<file path="src/rtl/timebase_pkg.sv">
// Shared types for the time-base counter: run-mode encoding.
package timebase_pkg;

  // Counter run modes, selected on the mode input.
  typedef enum logic [1:0] {
    MODE_WRAP     = 2'd0,
    MODE_SAT      = 2'd1,
    MODE_ONESHOT  = 2'd2,
    MODE_PERIODIC = 2'd3
  } mode_e;

endpackage

</file>
<file path="src/rtl/timebase_cnt_if.sv">
// Control/status bundle of the time-base counter. The master side drives
// run control, load and compare values; the slave side (the counter)
// returns count, tick, match and the flags.
interface timebase_cnt_if
  import timebase_pkg::*;
#(
  parameter int WIDTH = 32
) ();

  logic             en;
  logic             clr;
  logic             load;
  logic [WIDTH-1:0] load_val;
  logic [WIDTH-1:0] cmp_val;
  mode_e            mode;
  logic             ovf_clr;
  logic [WIDTH-1:0] cnt;
  logic             tick;
  logic             match;
  logic             ovf;
  logic             done;

  modport master (
    output en, clr, load, load_val, cmp_val, mode, ovf_clr,
    input  cnt, tick, match, ovf, done
  );

  modport slave (
    input  en, clr, load, load_val, cmp_val, mode, ovf_clr,
    output cnt, tick, match, ovf, done
  );

endinterface

</file>
<file path="src/rtl/timebase_cnt_tick_prescaler.sv">
// Prescaler: counts running clk cycles and flags the last cycle of each
// DIV-cycle period. The flag is combinational; the caller registers it.
module tick_prescaler #(
  parameter int DIV = 100000
) (
  input  logic clk,
  input  logic reset,
  input  logic run,
  input  logic sync_clr,
  output logic tick_evt
);

  // DIV=1 still needs a one-bit register; it simply stays at zero.
  localparam int            PW       = (DIV > 1) ? $clog2(DIV) : 1;
  localparam logic [PW-1:0] PRE_LAST = PW'(DIV - 1);
  localparam logic [PW-1:0] PRE_ONE  = PW'(1);
  localparam logic [PW-1:0] PRE_ZERO = PW'(0);

  logic [PW-1:0] pre_r;

  assign tick_evt = run & ~sync_clr & (pre_r == PRE_LAST);

  // Period position: cleared by clr/load, frozen when not running.
  always_ff @(posedge clk or posedge reset) begin
    if (reset) begin
      pre_r <= PRE_ZERO;
    end else if (sync_clr) begin
      pre_r <= PRE_ZERO;
    end else if (run) begin
      if (pre_r == PRE_LAST) begin
        pre_r <= PRE_ZERO;
      end else begin
        pre_r <= pre_r + PRE_ONE;
      end
    end else begin
      pre_r <= pre_r;
    end
  end

endmodule

</file>
<file path="src/rtl/timebase_cnt.sv">
// Parametrised time-base counter: prescaled tick, WIDTH-bit count with
// wrap / saturate / one-shot / periodic modes, match pulse, sticky
// overflow and one-shot done flag.
module timebase_cnt
  import timebase_pkg::*;
#(
  parameter int WIDTH = 32,
  parameter int DIV   = 100000
) (
  input  logic          clk,
  input  logic          reset,
  timebase_cnt_if.slave bus
);

  localparam logic [WIDTH-1:0] CNT_MAX  = {WIDTH{1'b1}};
  localparam logic [WIDTH-1:0] CNT_ONE  = WIDTH'(1);
  localparam logic [WIDTH-1:0] CNT_ZERO = WIDTH'(0);

  logic [WIDTH-1:0] cnt_r;
  logic             tick_r;
  logic             match_r;
  logic             ovf_r;
  logic             done_r;

  logic [WIDTH-1:0] cnt_nxt_s;
  logic             match_nxt_s;
  logic             ovf_set_s;
  logic             done_set_s;
  logic             tick_evt_s;
  logic             run_s;
  logic             pre_clr_s;

  // A finished one-shot freezes the prescaler until clr or load.
  assign run_s     = bus.en & ~done_r;
  assign pre_clr_s = bus.clr | bus.load;

  tick_prescaler #(
    .DIV (DIV)
  ) u_tick_prescaler (
    .clk      (clk),
    .reset    (reset),
    .run      (run_s),
    .sync_clr (pre_clr_s),
    .tick_evt (tick_evt_s)
  );

  // Count value, overflow and done requests for a tick in the current mode.
  always_comb begin
    cnt_nxt_s  = cnt_r + CNT_ONE;
    ovf_set_s  = 1'b0;
    done_set_s = 1'b0;
    case (bus.mode)
      MODE_WRAP: begin
        ovf_set_s = (cnt_r == CNT_MAX);
      end
      MODE_SAT: begin
        if (cnt_r == CNT_MAX) begin
          cnt_nxt_s = CNT_MAX;
          ovf_set_s = 1'b1;
        end else begin
          ovf_set_s = 1'b0;
        end
      end
      MODE_ONESHOT: begin
        ovf_set_s  = (cnt_r == CNT_MAX);
        done_set_s = (cnt_nxt_s == bus.cmp_val);
      end
      MODE_PERIODIC: begin
        if (cnt_r == bus.cmp_val) begin
          cnt_nxt_s = CNT_ZERO;
        end else begin
          ovf_set_s = (cnt_r == CNT_MAX);
        end
      end
      default: begin
        ovf_set_s = (cnt_r == CNT_MAX);
      end
    endcase
    match_nxt_s = (cnt_nxt_s == bus.cmp_val);
  end

  // Count and flag registers; clr beats load beats a tick advance.
  always_ff @(posedge clk or posedge reset) begin
    if (reset) begin
      cnt_r   <= CNT_ZERO;
      tick_r  <= 1'b0;
      match_r <= 1'b0;
      ovf_r   <= 1'b0;
      done_r  <= 1'b0;
    end else if (bus.clr) begin
      cnt_r   <= CNT_ZERO;
      tick_r  <= 1'b0;
      match_r <= 1'b0;
      ovf_r   <= 1'b0;
      done_r  <= 1'b0;
    end else if (bus.load) begin
      cnt_r   <= bus.load_val;
      tick_r  <= 1'b0;
      match_r <= 1'b0;
      ovf_r   <= ovf_r & ~bus.ovf_clr;
      done_r  <= 1'b0;
    end else if (tick_evt_s) begin
      cnt_r   <= cnt_nxt_s;
      tick_r  <= 1'b1;
      match_r <= match_nxt_s;
      ovf_r   <= ovf_set_s | (ovf_r & ~bus.ovf_clr);
      done_r  <= done_r | done_set_s;
    end else begin
      cnt_r   <= cnt_r;
      tick_r  <= 1'b0;
      match_r <= 1'b0;
      ovf_r   <= ovf_r & ~bus.ovf_clr;
      done_r  <= done_r;
    end
  end

  assign bus.cnt   = cnt_r;
  assign bus.tick  = tick_r;
  assign bus.match = match_r;
  assign bus.ovf   = ovf_r;
  assign bus.done  = done_r;

endmodule
</file>
<file path="src/flat_wrapper.sv">
// flat-port wrapper written by rule: the top's interface ports become plain ports
module timebase_cnt_flat import timebase_pkg::*;
#(
  parameter int WIDTH = 32,
  parameter int DIV   = 100000
)
  (clk, reset, bus_en, bus_clr, bus_load, bus_load_val, bus_cmp_val, bus_mode, bus_ovf_clr, bus_cnt, bus_tick, bus_match, bus_ovf, bus_done);
  timebase_cnt_if #(.WIDTH(WIDTH)) bus_i ();
  input  logic clk;
  input  logic reset;
  input wire logic [$bits(bus_i.en)-1:0] bus_en;
  input wire logic [$bits(bus_i.clr)-1:0] bus_clr;
  input wire logic [$bits(bus_i.load)-1:0] bus_load;
  input wire logic [$bits(bus_i.load_val)-1:0] bus_load_val;
  input wire logic [$bits(bus_i.cmp_val)-1:0] bus_cmp_val;
  input wire logic [$bits(bus_i.mode)-1:0] bus_mode;
  input wire logic [$bits(bus_i.ovf_clr)-1:0] bus_ovf_clr;
  output wire logic [$bits(bus_i.cnt)-1:0] bus_cnt;
  output wire logic [$bits(bus_i.tick)-1:0] bus_tick;
  output wire logic [$bits(bus_i.match)-1:0] bus_match;
  output wire logic [$bits(bus_i.ovf)-1:0] bus_ovf;
  output wire logic [$bits(bus_i.done)-1:0] bus_done;
  assign bus_i.en = bus_en;
  assign bus_i.clr = bus_clr;
  assign bus_i.load = bus_load;
  assign bus_i.load_val = bus_load_val;
  assign bus_i.cmp_val = bus_cmp_val;
  assign bus_i.mode = bus_mode;
  assign bus_i.ovf_clr = bus_ovf_clr;
  assign bus_cnt = bus_i.cnt;
  assign bus_tick = bus_i.tick;
  assign bus_match = bus_i.match;
  assign bus_ovf = bus_i.ovf;
  assign bus_done = bus_i.done;
  timebase_cnt #(.WIDTH(WIDTH), .DIV(DIV)) u_core (.clk(clk), .reset(reset), .bus(bus_i));
endmodule
</file>
<file path="config.mk">
export PLATFORM = ihp-sg13g2
export DESIGN_NAME = timebase_cnt_flat
export DESIGN_NICKNAME = d
export VERILOG_FILES = /design/src/rtl/timebase_pkg.sv /design/src/rtl/timebase_cnt_if.sv /design/src/rtl/timebase_cnt_tick_prescaler.sv /design/src/rtl/timebase_cnt.sv /design/src/flat_wrapper.sv
export SDC_FILE = /design/constraint.sdc
export NUM_CORES = 1
export LEC_CHECK = 0
export ABC_AREA = 1
export BUFFER_PORTS_ARGS = -buffer_cell sg13g2_buf_2
export CORE_UTILIZATION = 45
export CTS_BUF_LIST = sg13g2_buf_8
export CTS_CLUSTER_DIAMETER = 150
export CTS_CLUSTER_SIZE = 8
export DETAILED_ROUTE_END_ITERATION = 8
export GPL_ROUTABILITY_DRIVEN = 1
export MAX_ROUTING_LAYER = Metal4
export PLACE_DENSITY = 0.71
export SLEW_MARGIN = 5
export SYNTH_ARGS = -nofsm -noshare
export SYNTH_HDL_FRONTEND = slang
export SYNTH_HIERARCHICAL = 1
export SYNTH_SLANG_ARGS = --single-unit
</file>
<file path="constraint.sdc">
create_clock -name clk -period 5.45 [get_ports clk]
set_input_delay 0.2725 -clock clk [delete_from_list [all_inputs] [get_ports clk]]
set_output_delay 0.2725 -clock clk [all_outputs]
set_load 0.1 [all_outputs]
</file>
==> results of run 1 <==
## metrics by stage
step	hold slack (ns)	utilization [%]
final	0.2180	52.78
after global routing	0.2151	52.78
after CTS	0.2073	52.78
after detailed placement	0.2897	51.58
after global placement	0.2887	51.58
after floorplan	0.2738	-
## layout make-up
| type | instances | area share (%) |
|---|---|---|
| clock buffer | 9 | 2.116 |
| clock inverter | 3 | 0.1628 |
| inverter | 106 | 5.752 |
| multi-input combinational | 569 | 53.66 |
| sequential | 53 | 25.88 |
| timing repair buffer | 145 | 12.43 |
## layer usage
metal / track usage, % / up-vias
Metal1: - / 2761
Metal2: 24.56 / 2440
Metal3: 15.30 / 166
Metal4: 0.08820 / 0
Metal5: - / -
## kinds of logic (layout without fill, tap and decap cells)
logic type	after synthesis	in the layout	share of synthesized area (%)
AOI/OAI and AO/OA	111	111	12.20
and+or+nand+nor	398	398	38.67
DFF	53	53	29.28
xor gates and xnor gates	60	60	9.821
buffers and inverters	134	263	10.03
## final timing paths
kind | end
max in group asynchronous | u_core/bus.cnt[25]
setup reg to reg | u_core/bus.match
setup / recovery | u_core/bus.match
min in group asynchronous | u_core/u_tick_prescaler/pre_r[12]
hold reg to reg | u_core/u_tick_prescaler/pre_r[13]
hold / removal | u_core/bus.ovf
## report_power, final
| group | switching, W | internal (W) |
|---|---|---|
| logic | 0.000217 | 0.0000965 |
| clock network | 0.000105 | 0.000123 |
| registers | 0.0000240 | 0.000558 |
## synth_stat cells, types with 3 or more instances
library cell	number	area share, %
o21ai_1	14	1.4
nor2_2	5	0.61
nor4_1	7	0.86
nand2_1	149	12
nand3b_1	3	0.43
nor2b_1	13	1.3
nor3_2	12	2.2
nand2b_1	5	0.51
dfrbpq_1	53	29
buf_1	21	1.7
buf_8	3	0.80
a22oi_1	32	3.9
nor2_1	67	5.5
xor2_1	14	2.3
buf_4	3	0.49
nand3_1	59	6.0
xnor2_1	46	7.5
nand2_2	26	3.2
nand4_1	19	2.3
a21oi_1	61	6.2
inv_1	106	6.5
nor3_1	28	2.9
## sequential cells by signal, summed over array words and instances (netlist names)
signal	cells
u_core/bus.tick	1
u_core/bus.ovf	1
u_core/u_tick_prescaler/pre_r	17
u_core/bus.cnt	32
u_core/bus.match	1
u_core/bus.done	1
## critical path, stage by stage (launching register included)
cell and delay, ns:
dfrbpq_1 0.26, nand2_2 0.12, nor3_2 0.16, nand4_1 0.29, nor3_2 0.19, nand4_1 0.28
nor3_2 0.18, nand4_1 0.25, nor3_2 0.20, nand3_1 0.25, nor3_2 0.23, nand3_1 0.14
buf_1 0.20, buf_1 0.21, buf_1 0.21, nand2_2 0.07, xnor2_1 0.10, nand2_1 0.07
nor2_1 0.08, nand2_1 0.06, nor2_1 0.06, nand2_1 0.06, nor2_2 0.04
==> results by group, run 1 <==
Outcome
  • Status: finished clean

Power
  • Design Power: 0.001124 W
  • Maximum vdd ir drop: 2.525 mV
  • Power density over the cells: 112.1 nW/um2
  • Leak: 589.0 nW

Detailed routing
  • Metal4 routed WL: 973 um
  • Number of routed nets with antenna violations: 0
  • Wire length on Metal3: 9817 um
  • Routed length on Metal2: 11220 um
  • Initial drt markers: 315
  • Highest Signal Layer: Metal4
  • DR pass1 iterations: 5
  • Drc violations: 0
  • Vias: 5367
  • Via-to-Cell Ratio: 6.064
  • Routed WL: 22010 um
  • Avg WL per Cell: 24.87 um

Global route
  • Largest net degree at the start of global routing: 9
  • Global route overflow: 0
  • First-pass GRT wire length: 34710 um
  • Initial antenna violation count: 0
  • Global-route usage over all layers: 13.50%
  • Vias in the first global route: 5295

Min path
  • Cell count of the worst hold path: 2
  • Hold Path Origin: bus_clr
  • Hold Crit Class: in2reg

Floorplan
  • DIE AREA: 30760 um2
  • Num tapcells: 0
  • Total I/O pin count: 108
  • Die Y: 175.4 um
  • Initial core utilization: 46.66%
  • Site row count: 36
  • Core Area: 19010 um2
  • Die span in x: 175.4 um

Worst setup path
  • R2r startpoint: u_core/bus.cnt[0]
  • Critical Path Start: u_core/bus.cnt[0]
  • Worst EP required: 5.51 ns
  • Critical path arrival: 3.93 ns
  • Max FO, Critical Path: 8
  • WS Path Type: reg2reg
  • R2r worst-path depth: 22
  • Critical Path End Type: flip-flop
  • Startpoint Class: flip-flop
  • R2R Setup Slk: 1.59 ns

STA
  • Final hold vios: 0
  • Worst-Margin Slew: 0.4777 ns
  • Final cycle utilization of the critical path: 70.90%
  • Max Fclk: 0.2588 GHz
  • Max-fanout violation count: 0
  • Count of final setup violators: 0
  • Setup repair after global routing missed its margin: false
  • Crit path time final: 3.864 ns
  • TNS Setup: 0 ns
  • Clock skew: 0.007040 ns
  • Final Slew Violations: 0
  • Slew margin rel.: 80.95%
  • Final worst setup slack: 1.586 ns

Finish
  • Filler Cell Count: 1210
  • Diode count: 0
  • FF+latch area: 2596 um2
  • Most frequent cells in the layout: 149 x nand2_1, 109 x inv_1, 107 x buf_2, 67 x nor2_1, 61 x a21oi_1
  • # nets final: 956
  • Commonest non-fill, non-tap cell in the layout: nand2_1
  • Multi-input gate area: 5383 um2
  • Synth-to-Final Area Change: 13.11%
  • Design Area, Final: 10030 um2
  • Cell Count, Final, Fillers Out: 885
  • Share of post-route cells with drive strength above 1: 18.19%

Clocking
  • Clock transition at path regs: 0.03 ns
  • TritonCTS clock tree: done
  • Post-CTS Hold Fix Bufs: 0
  • # resized after CTS: 0
  • Clock sink total: 53
  • TritonCTS buffer count: 9
  • Worst-Skew Late Latency: 0.18 ns
  • H-tree depth: 3
  • CTS Buffer Depth: 2
  • Clock Tree Root: buf_8
  • Post-CTS Setup Bufs: 0

Placement
  • DP Area: 9803 um2
  • Place WS: 1.690 ns
  • GPL Wtd Cong: 0.6252
  • Final HPWL DP: 18510 um
  • I/O Buffers: 107
  • Placed Cells: 873

Synth
  • Syn Nets: 828
  • Mapped cell area: 8869 um2
  • Most used DFF post-synth: dfrbpq_1
  • Sequential share of the synthesized area: 29.28%
  • Synth unique cells: 29
  • Register bit total from synthesis: 53
  • Synthesized area per cell: 11.73 um2
  • Synth warn: 5
  • Post-Syn Instances: 756

Job
  • Max cap viols: 0
Power figures use the tool's default switching activity.
==> inputs of run 2 (changes only) <==
==> constraint.sdc (replaced) <==
create_clock -name clk -period 4.01 [get_ports clk]
set_input_delay 0.2005 -clock clk [delete_from_list [all_inputs] [get_ports clk]]
set_output_delay 0.2005 -clock clk [all_outputs]
set_load 0.1 [all_outputs]
==> run 2 against run 1 <==
Net effect:
- combinational power is 37% higher
- critical path depth is 1 lower
- flip-flop and latch count stayed put
- die area stayed put
- global-route usage is 0.12 points higher
- utilization is 0.19 points higher
- worst setup slack worse by 1.1 ns
- non-clock buffer count is 4 higher
- largest cell class unchanged
- largest power group unchanged
==> results by group, run 2 (synthesis results as in run 1) <==
Outcome
  • Status: finished clean

Power
  • Power Internal: 0.001058 W (+36%)
  • Net switching fraction of the power: 31.15% (+0.40 points)
  • Clk network pwr share: 20.6% (+0.3 points)
  • Switching Power: 0.0004786 W (+38%)
  • Maximum vdd ir drop: 2.560 mV (+1.4%)
  • Comb pwr share: 27.9% (about the same)
  • Share of power burned in registers: 51.5% (-0.3 points)
  • Leak: 586.4 nW (-0.43%)
  • Power density over the cells: 152.6 nW/um2 (+36%)

Clocking
  • TritonCTS buffer count: 9 (unchanged)
  • Worst-Skew Late Latency: 0.18 ns (about the same)
  • Clock sink total: 53 (unchanged)
  • Clock transition at path regs: 0.04 ns (about the same)
  • Post-CTS Hold Fix Bufs: 0 (unchanged)
  • Clock Tree Root: buf_8
  • TritonCTS clock tree: done
  • H-tree depth: 3 (unchanged)
  • CTS Buffer Depth: 2 (unchanged)

Detailed routing
  • Routed length on Metal2: 11180 um (-0.35%)
  • Metal4 routed WL: 1081 um (+11%)
  • Avg WL per Cell: 25.27 um (+1.6%)
  • Drc violations: 0 (unchanged)
  • Number of routed nets with antenna violations: 0 (unchanged)
  • Wire length on Metal3: 10200 um (+3.9%)
  • Initial drt markers: 311 (-1.3%)
  • DR pass1 iterations: 5 (unchanged)
  • Vias: 5470 (+1.9%)
  • Via-to-Cell Ratio: 6.153 (+1.5%)
  • Routed WL: 22460 um (+2.1%)

Placement
  • GPL Wtd Cong: 0.6352 (+1.6%)
  • Final HPWL DP: 18820 um (+1.7%)
  • Place WS: 0.4731 ns (-1.216 ns)
  • I/O Buffers: 107 (unchanged)

Min path
  • Hold Crit Class: in2reg

STA
  • Final cycle utilization of the critical path: 88.79% (+18 points)
  • Max Fclk: 0.2808 GHz (+8.5%)
  • Clock skew: 0.008781 ns (+0.001740 ns)
  • Setup repair after global routing missed its margin: false
  • Worst-Margin Slew: 0.3162 ns (-0.1615 ns)
  • Final worst setup slack: 0.4494 ns (-1.137 ns)
  • Count of final setup violators: 0 (unchanged)
  • Final hold vios: 0 (unchanged)
  • Crit path time final: 3.561 ns (-0.3032 ns)
  • Slew margin rel.: 87.39% (+6.4 points)
  • Worst Hold Margin: 0.1471 ns (-0.07086 ns)
  • Max-fanout violation count: 0 (unchanged)
  • TNS Setup: 0 ns (unchanged)
  • Final Slew Violations: 0 (unchanged)

Worst setup path
  • WS Path Type: reg2reg
  • Max FO, Critical Path: 7 (-1)
  • Critical Path End Type: flip-flop
  • Worst EP required: 4.08 ns (-1.43 ns)
  • Critical path arrival: 3.63 ns (-0.30 ns)
  • Startpoint Class: flip-flop

Global route
  • Vias in the first global route: 5358 (+1.2%)
  • First-pass GRT wire length: 34730 um (about the same)
  • Initial antenna violation count: 0 (unchanged)
  • Global-route usage over all layers: 13.62% (+0.12 points)
  • Global route overflow: 0 (unchanged)
  • Largest net degree at the start of global routing: 9 (unchanged)

Job
  • Max cap viols: 0 (unchanged)

Finish
  • Share of post-route cells with drive strength above 1: 18.22% (+0.031 points)
  • Diode count: 0 (unchanged)
  • Commonest non-fill, non-tap cell in the layout: nand2_1
  • Filler Cell Count: 1206 (-0.33%)
  • Max reg flops: 32 (unchanged)
  • Synth-to-Final Area Change: 13.52%
  • # nets final: 960 (+0.42%)
  • Most frequent cells in the layout: 149 x nand2_1, 109 x inv_1, 107 x buf_2, 67 x nor2_1, 61 x a21oi_1

Floorplan
  • Initial core utilization: 46.66% (unchanged)
  • DIE AREA: 30760 um2 (unchanged)
  • Total I/O pin count: 108 (unchanged)
  • Die span in x: 175.4 um (unchanged)
  • Core Area: 19010 um2 (unchanged)
  • Die Y: 175.4 um (unchanged)
  • Num tapcells: 0 (unchanged)
  • Site row count: 36 (unchanged)
[run 2: cell types whose count changed in the layout (fill, tap and decap cells not counted)]
cell / before / now
buf_4: 0 / 1
buf_1: 38 / 41
[run 2: power by group through the flow]
stage	clock, W	combinational (W)	sequential, W
global route	0.000341	0.000463	0.000795
floorplan	0	0.000202	0.000900
finish	0.000317	0.000429	0.000791
global placement	0	0.000425	0.000797
detailed placement	0	0.000425	0.000798
CTS	0.000321	0.000427	0.000791
[run 2: final cells by class]
type	instances	area, um2	area share (%)
clock buffers	9	212.3	2.108
clock inverters	3	16.33	0.1622
inverters	106	577.0	5.731
multi-input cells	569	5383	53.47
flip-flops and latches	53	2596	25.79
repair buffers	149	1283	12.74
[run 2: worst paths after layout]
kind,startpoint,end,slack [ns],cells after the start
worst max-delay path,u_core/bus.cnt[0],u_core/bus.match,0.45,21
worst min-delay path,bus_clr,u_core/bus.ovf,0.15,2
worst max register to register,u_core/bus.cnt[0],u_core/bus.match,0.45,21
worst min register to register,u_core/u_tick_prescaler/pre_r[1],u_core/u_tick_prescaler/pre_r[1],0.30,2
max in group asynchronous,reset,u_core/bus.cnt[25],2.92,5
min in group asynchronous,reset,u_core/bus.cnt[2],0.31,2
[run 2: layer usage]
metal   up-vias  share of wire (%)  track usage [%]
Metal1     2779                  -                -
Metal2     2502                 50            24.15
Metal3      189                 45            15.72
Metal4        0                4.8           0.3528
Metal5        -                  0                -
[run 2: what timing repair did]
item | in CTS | in global routing
setup buffers | 0 | 1
resized for setup | 0 | 0
endpoints found under the setup margin | 0 | 1
[run 2: stage by stage]
| stage | std cells | power, W | utilization [%] | area [um2] |
|---|---|---|---|---|
| 2_1_floorplan | 756 | 0.001102 | - | 8869 |
| 3_3_place_gp | 876 | 0.001222 | 51.69 | 9825 |
| 3_5_place_dp | 876 | 0.001223 | 51.69 | 9825 |
| 4_1_cts | 888 | 0.001539 | 52.89 | 10050 |
| 5_1_grt | 889 | 0.001599 | 52.97 | 10070 |
| 6_report | 889 | 0.001537 | 52.97 | 10070 |
[run 2: critical path: stages (launching register included)]
cell and delay (ns):
dfrbpq_1 0.26, nand3_1 0.24, nor3_2 0.19, nand4_1 0.29, nor3_2 0.20, nand4_1 0.29, nor3_2 0.20, nand4_1 0.30
nor3_2 0.20, nand4_1 0.32, buf_1 0.19, nor2_1 0.11, nor2_1 0.06, nand2_1 0.05, nand2_1 0.07, nand2_1 0.05
nand2_1 0.05, nor2_1 0.06, nand2_1 0.06, nor2_1 0.12, nand2_1 0.09, nor2_2 0.05
==> inputs of run 3 (changes only) <==
--- a/config.mk
+++ b/config.mk
@@ -6,6 +6,7 @@
 export NUM_CORES = 1
 export LEC_CHECK = 0
 export ABC_AREA = 1
+export ABC_CLOCK_PERIOD_IN_PS = 4610
 export BUFFER_PORTS_ARGS = -buffer_cell sg13g2_buf_2
 export CORE_UTILIZATION = 45
 export CTS_BUF_LIST = sg13g2_buf_8
@@ -15,6 +16,7 @@
 export GPL_ROUTABILITY_DRIVEN = 1
 export MAX_ROUTING_LAYER = Metal4
 export PLACE_DENSITY = 0.71
+export RECOVER_POWER = 100
 export SLEW_MARGIN = 5
 export SYNTH_ARGS = -nofsm -noshare
 export SYNTH_HDL_FRONTEND = slang
==> constraint.sdc (replaced) <==
create_clock -name clk -period 4.61 [get_ports clk]
set_input_delay 0.2305 -clock clk [delete_from_list [all_inputs] [get_ports clk]]
set_output_delay 0.2305 -clock clk [all_outputs]
set_load 0.1 [all_outputs]
==> run 3 against run 2 <==
Net effect:
- non-clock buffer count is 5 lower
- wire length shrank 2.8%
- hold slack better by 0.027 ns
- largest cell class unchanged
==> results by group, run 3 (synthesis results as in run 1) <==
STA
  • Max-fanout violation count: 0 (unchanged)
  • Final hold vios: 0 (unchanged)
  • Setup repair after global routing missed its margin: false
  • Worst-Margin Slew: 0.4688 ns (+0.1526 ns)
  • Crit path time final: 3.991 ns (+0.4299 ns)
  • Count of final setup violators: 0 (unchanged)
  • Slew margin rel.: 81.30% (-6.1 points)
  • Final cycle utilization of the critical path: 86.56% (-2.2 points)
  • Final worst setup slack: 0.6195 ns (+0.1701 ns)
  • Final Slew Violations: 0 (unchanged)
  • TNS Setup: 0 ns (unchanged)
  • Clock skew: 0.006003 ns (-0.002778 ns)
  • Max Fclk: 0.2506 GHz (-11%)

Worst setup path
  • WS Path Type: reg2reg
  • R2r endpoint: u_core/bus.match
  • Startpoint Class: flip-flop
  • R2r worst-path depth: 18 (-14%)
  • Critical Path Start: u_core/bus.cnt[0]
  • Critical Path End Type: flip-flop
  • Worst EP required: 4.68 ns (+0.60 ns)
  • R2R Setup Slk: 0.62 ns (+0.17 ns)
  • R2r startpoint: u_core/bus.cnt[0]
  • Max FO, Critical Path: 8 (+1)
  • End point of the critical path: u_core/bus.match
  • Critical path arrival: 4.06 ns (+0.43 ns)

Clocking
  • H-tree depth: 3 (unchanged)
  • Post-CTS Setup Bufs: 0 (unchanged)
  • Clock transition at path regs: 0.04 ns (about the same)
  • Clock Tree Root: buf_8
  • TritonCTS clock tree: done
  • TritonCTS buffer count: 9 (unchanged)
  • # resized after CTS: 0 (unchanged)
  • Clock sink total: 53 (unchanged)
  • Worst-Skew Late Latency: 0.18 ns (about the same)
  • CTS Buffer Depth: 2 (unchanged)
  • Post-CTS Hold Fix Bufs: 0 (unchanged)

Outcome
  • Status: finished clean

Global route
  • Largest net degree at the start of global routing: 9 (unchanged)
  • First-pass GRT wire length: 34610 um (-0.33%)
  • Global route overflow: 0 (unchanged)
  • Initial antenna violation count: 0 (unchanged)
  • Vias in the first global route: 5310 (-0.90%)
  • Global-route usage over all layers: 13.41% (-0.21 points)

Placement
  • I/O Buffers: 107 (unchanged)
  • Place WS: 0.9417 ns (+0.4686 ns)
  • GPL Wtd Cong: 0.6405 (+0.83%)
  • Final HPWL DP: 18600 um (-1.2%)

Finish
  • Max reg flops: 32 (unchanged)
  • Diode count: 0 (unchanged)
  • FF+latch area: 2596 um2 (unchanged)
  • Most frequent cells in the layout: 165 x nand2_1, 109 x inv_1, 73 x buf_1, 71 x buf_2, 69 x nor2_1
  • Multi-input gate area: 5282 um2 (-1.9%)
  • Commonest non-fill, non-tap cell in the layout: nand2_1
  • Synth-to-Final Area Change: 11.15%
  • Filler Cell Count: 1248 (+3.5%)
  • Share of post-route cells with drive strength above 1: 11.54% (-6.7 points)
  • # nets final: 955 (-0.52%)

Power
  • Leak: 587.7 nW (+0.22%)
  • Power density over the cells: 133.8 nW/um2 (-12%)
  • Maximum vdd ir drop: 2.508 mV (-2.0%)

Detailed routing
  • Avg WL per Cell: 24.70 um (-2.3%)
  • DR pass1 iterations: 5 (unchanged)
  • Initial drt markers: 282 (-9.3%)
  • Via-to-Cell Ratio: 6.003 (-2.4%)
  • Vias: 5307 (-3.0%)
  • Metal4 routed WL: 1019 um (-5.7%)
  • Routed length on Metal2: 11020 um (-1.5%)
  • Wire length on Metal3: 9797 um (-4.0%)
  • Routed WL: 21830 um (-2.8%)
  • Number of routed nets with antenna violations: 0 (unchanged)
  • Drc violations: 0 (unchanged)

Floorplan
  • Initial core utilization: 46.66% (unchanged)
  • Core Area: 19010 um2 (unchanged)
  • Die span in x: 175.4 um (unchanged)
  • Num tapcells: 0 (unchanged)
  • Site row count: 36 (unchanged)
  • Die Y: 175.4 um (unchanged)
  • Total I/O pin count: 108 (unchanged)
  • DIE AREA: 30760 um2 (unchanged)

Min path
  • Hold Path Origin: bus_clr
  • Hold Crit Class: in2reg

Job
  • Max cap viols: 0 (unchanged)
==> run 3: changes by cell type in the layout (fill, tap and decap cells not counted), sizes merged <==
| cell | delta |
|---|---|
| buf | -5 |
==> run 3: worst min-delay path by stage <==
stage                                            end  slack, ns  cells after the start
CTS                                   u_core/bus.ovf       0.16                      2
global route                          u_core/bus.ovf       0.15                      2
finish                                u_core/bus.ovf       0.17                      2
detailed placement  u_core/u_tick_prescaler/pre_r[1]       0.29                      2
floorplan           u_core/u_tick_prescaler/pre_r[1]       0.27                      2
global placement    u_core/u_tick_prescaler/pre_r[1]       0.29                      2
==> run 3: worst max-delay path: stages, from the launching register on <==
cell      delay, ns
dfrbpq_1       0.27
nand3_1        0.22
nor3_1         0.29
nand4_1        0.33
nor3_2         0.21
nand4_1        0.28
nor3_1         0.30
nand4_1        0.36
nor3_2         0.21
nand4_1        0.45
nor3_2         0.40
nor3_1         0.10
nor2_1         0.09
nand2_1        0.07
nor2_1         0.08
nand2_1        0.07
nor2_2         0.06
nand2_2        0.06
nor2_2         0.05
==> run 3: power breakdown <==
group,internal (W),total (W),switching (W)
Clock,0.000146,0.000272,0.000126
Sequential,0.000660,0.000686,0.0000267
Combinational,0.000106,0.000360,0.000254
==> run 3: per-stage QoR <==
step | util, % | power [W] | cell area (um2) | hold slack [ns] | instances
after floorplan | - | 0.0009585 | 8869 | 0.2738 | 756
after global placement | 51.56 | 0.001061 | 9800 | 0.2891 | 872
after detailed placement | 51.56 | 0.001062 | 9800 | 0.2903 | 872
after CTS | 52.76 | 0.001337 | 10030 | 0.1598 | 884
after global routing | 51.86 | 0.001379 | 9858 | 0.1538 | 884
final | 51.86 | 0.001319 | 9858 | 0.1739 | 884
==> run 3: layer usage <==
metal   track usage [%]  share of wire (%)
Metal4           0.2499                4.7
Metal2            24.18                 50
Metal5                -                  0
Metal3            15.24                 45
==> run 3: final cells by class <==
class,count,area share [%]
inverter,106,5.853
clock inverter,3,0.1657
clock buffer,9,2.154
timing repair buffer,144,11.91
sequential,53,26.34
multi-input combinational,569,53.58
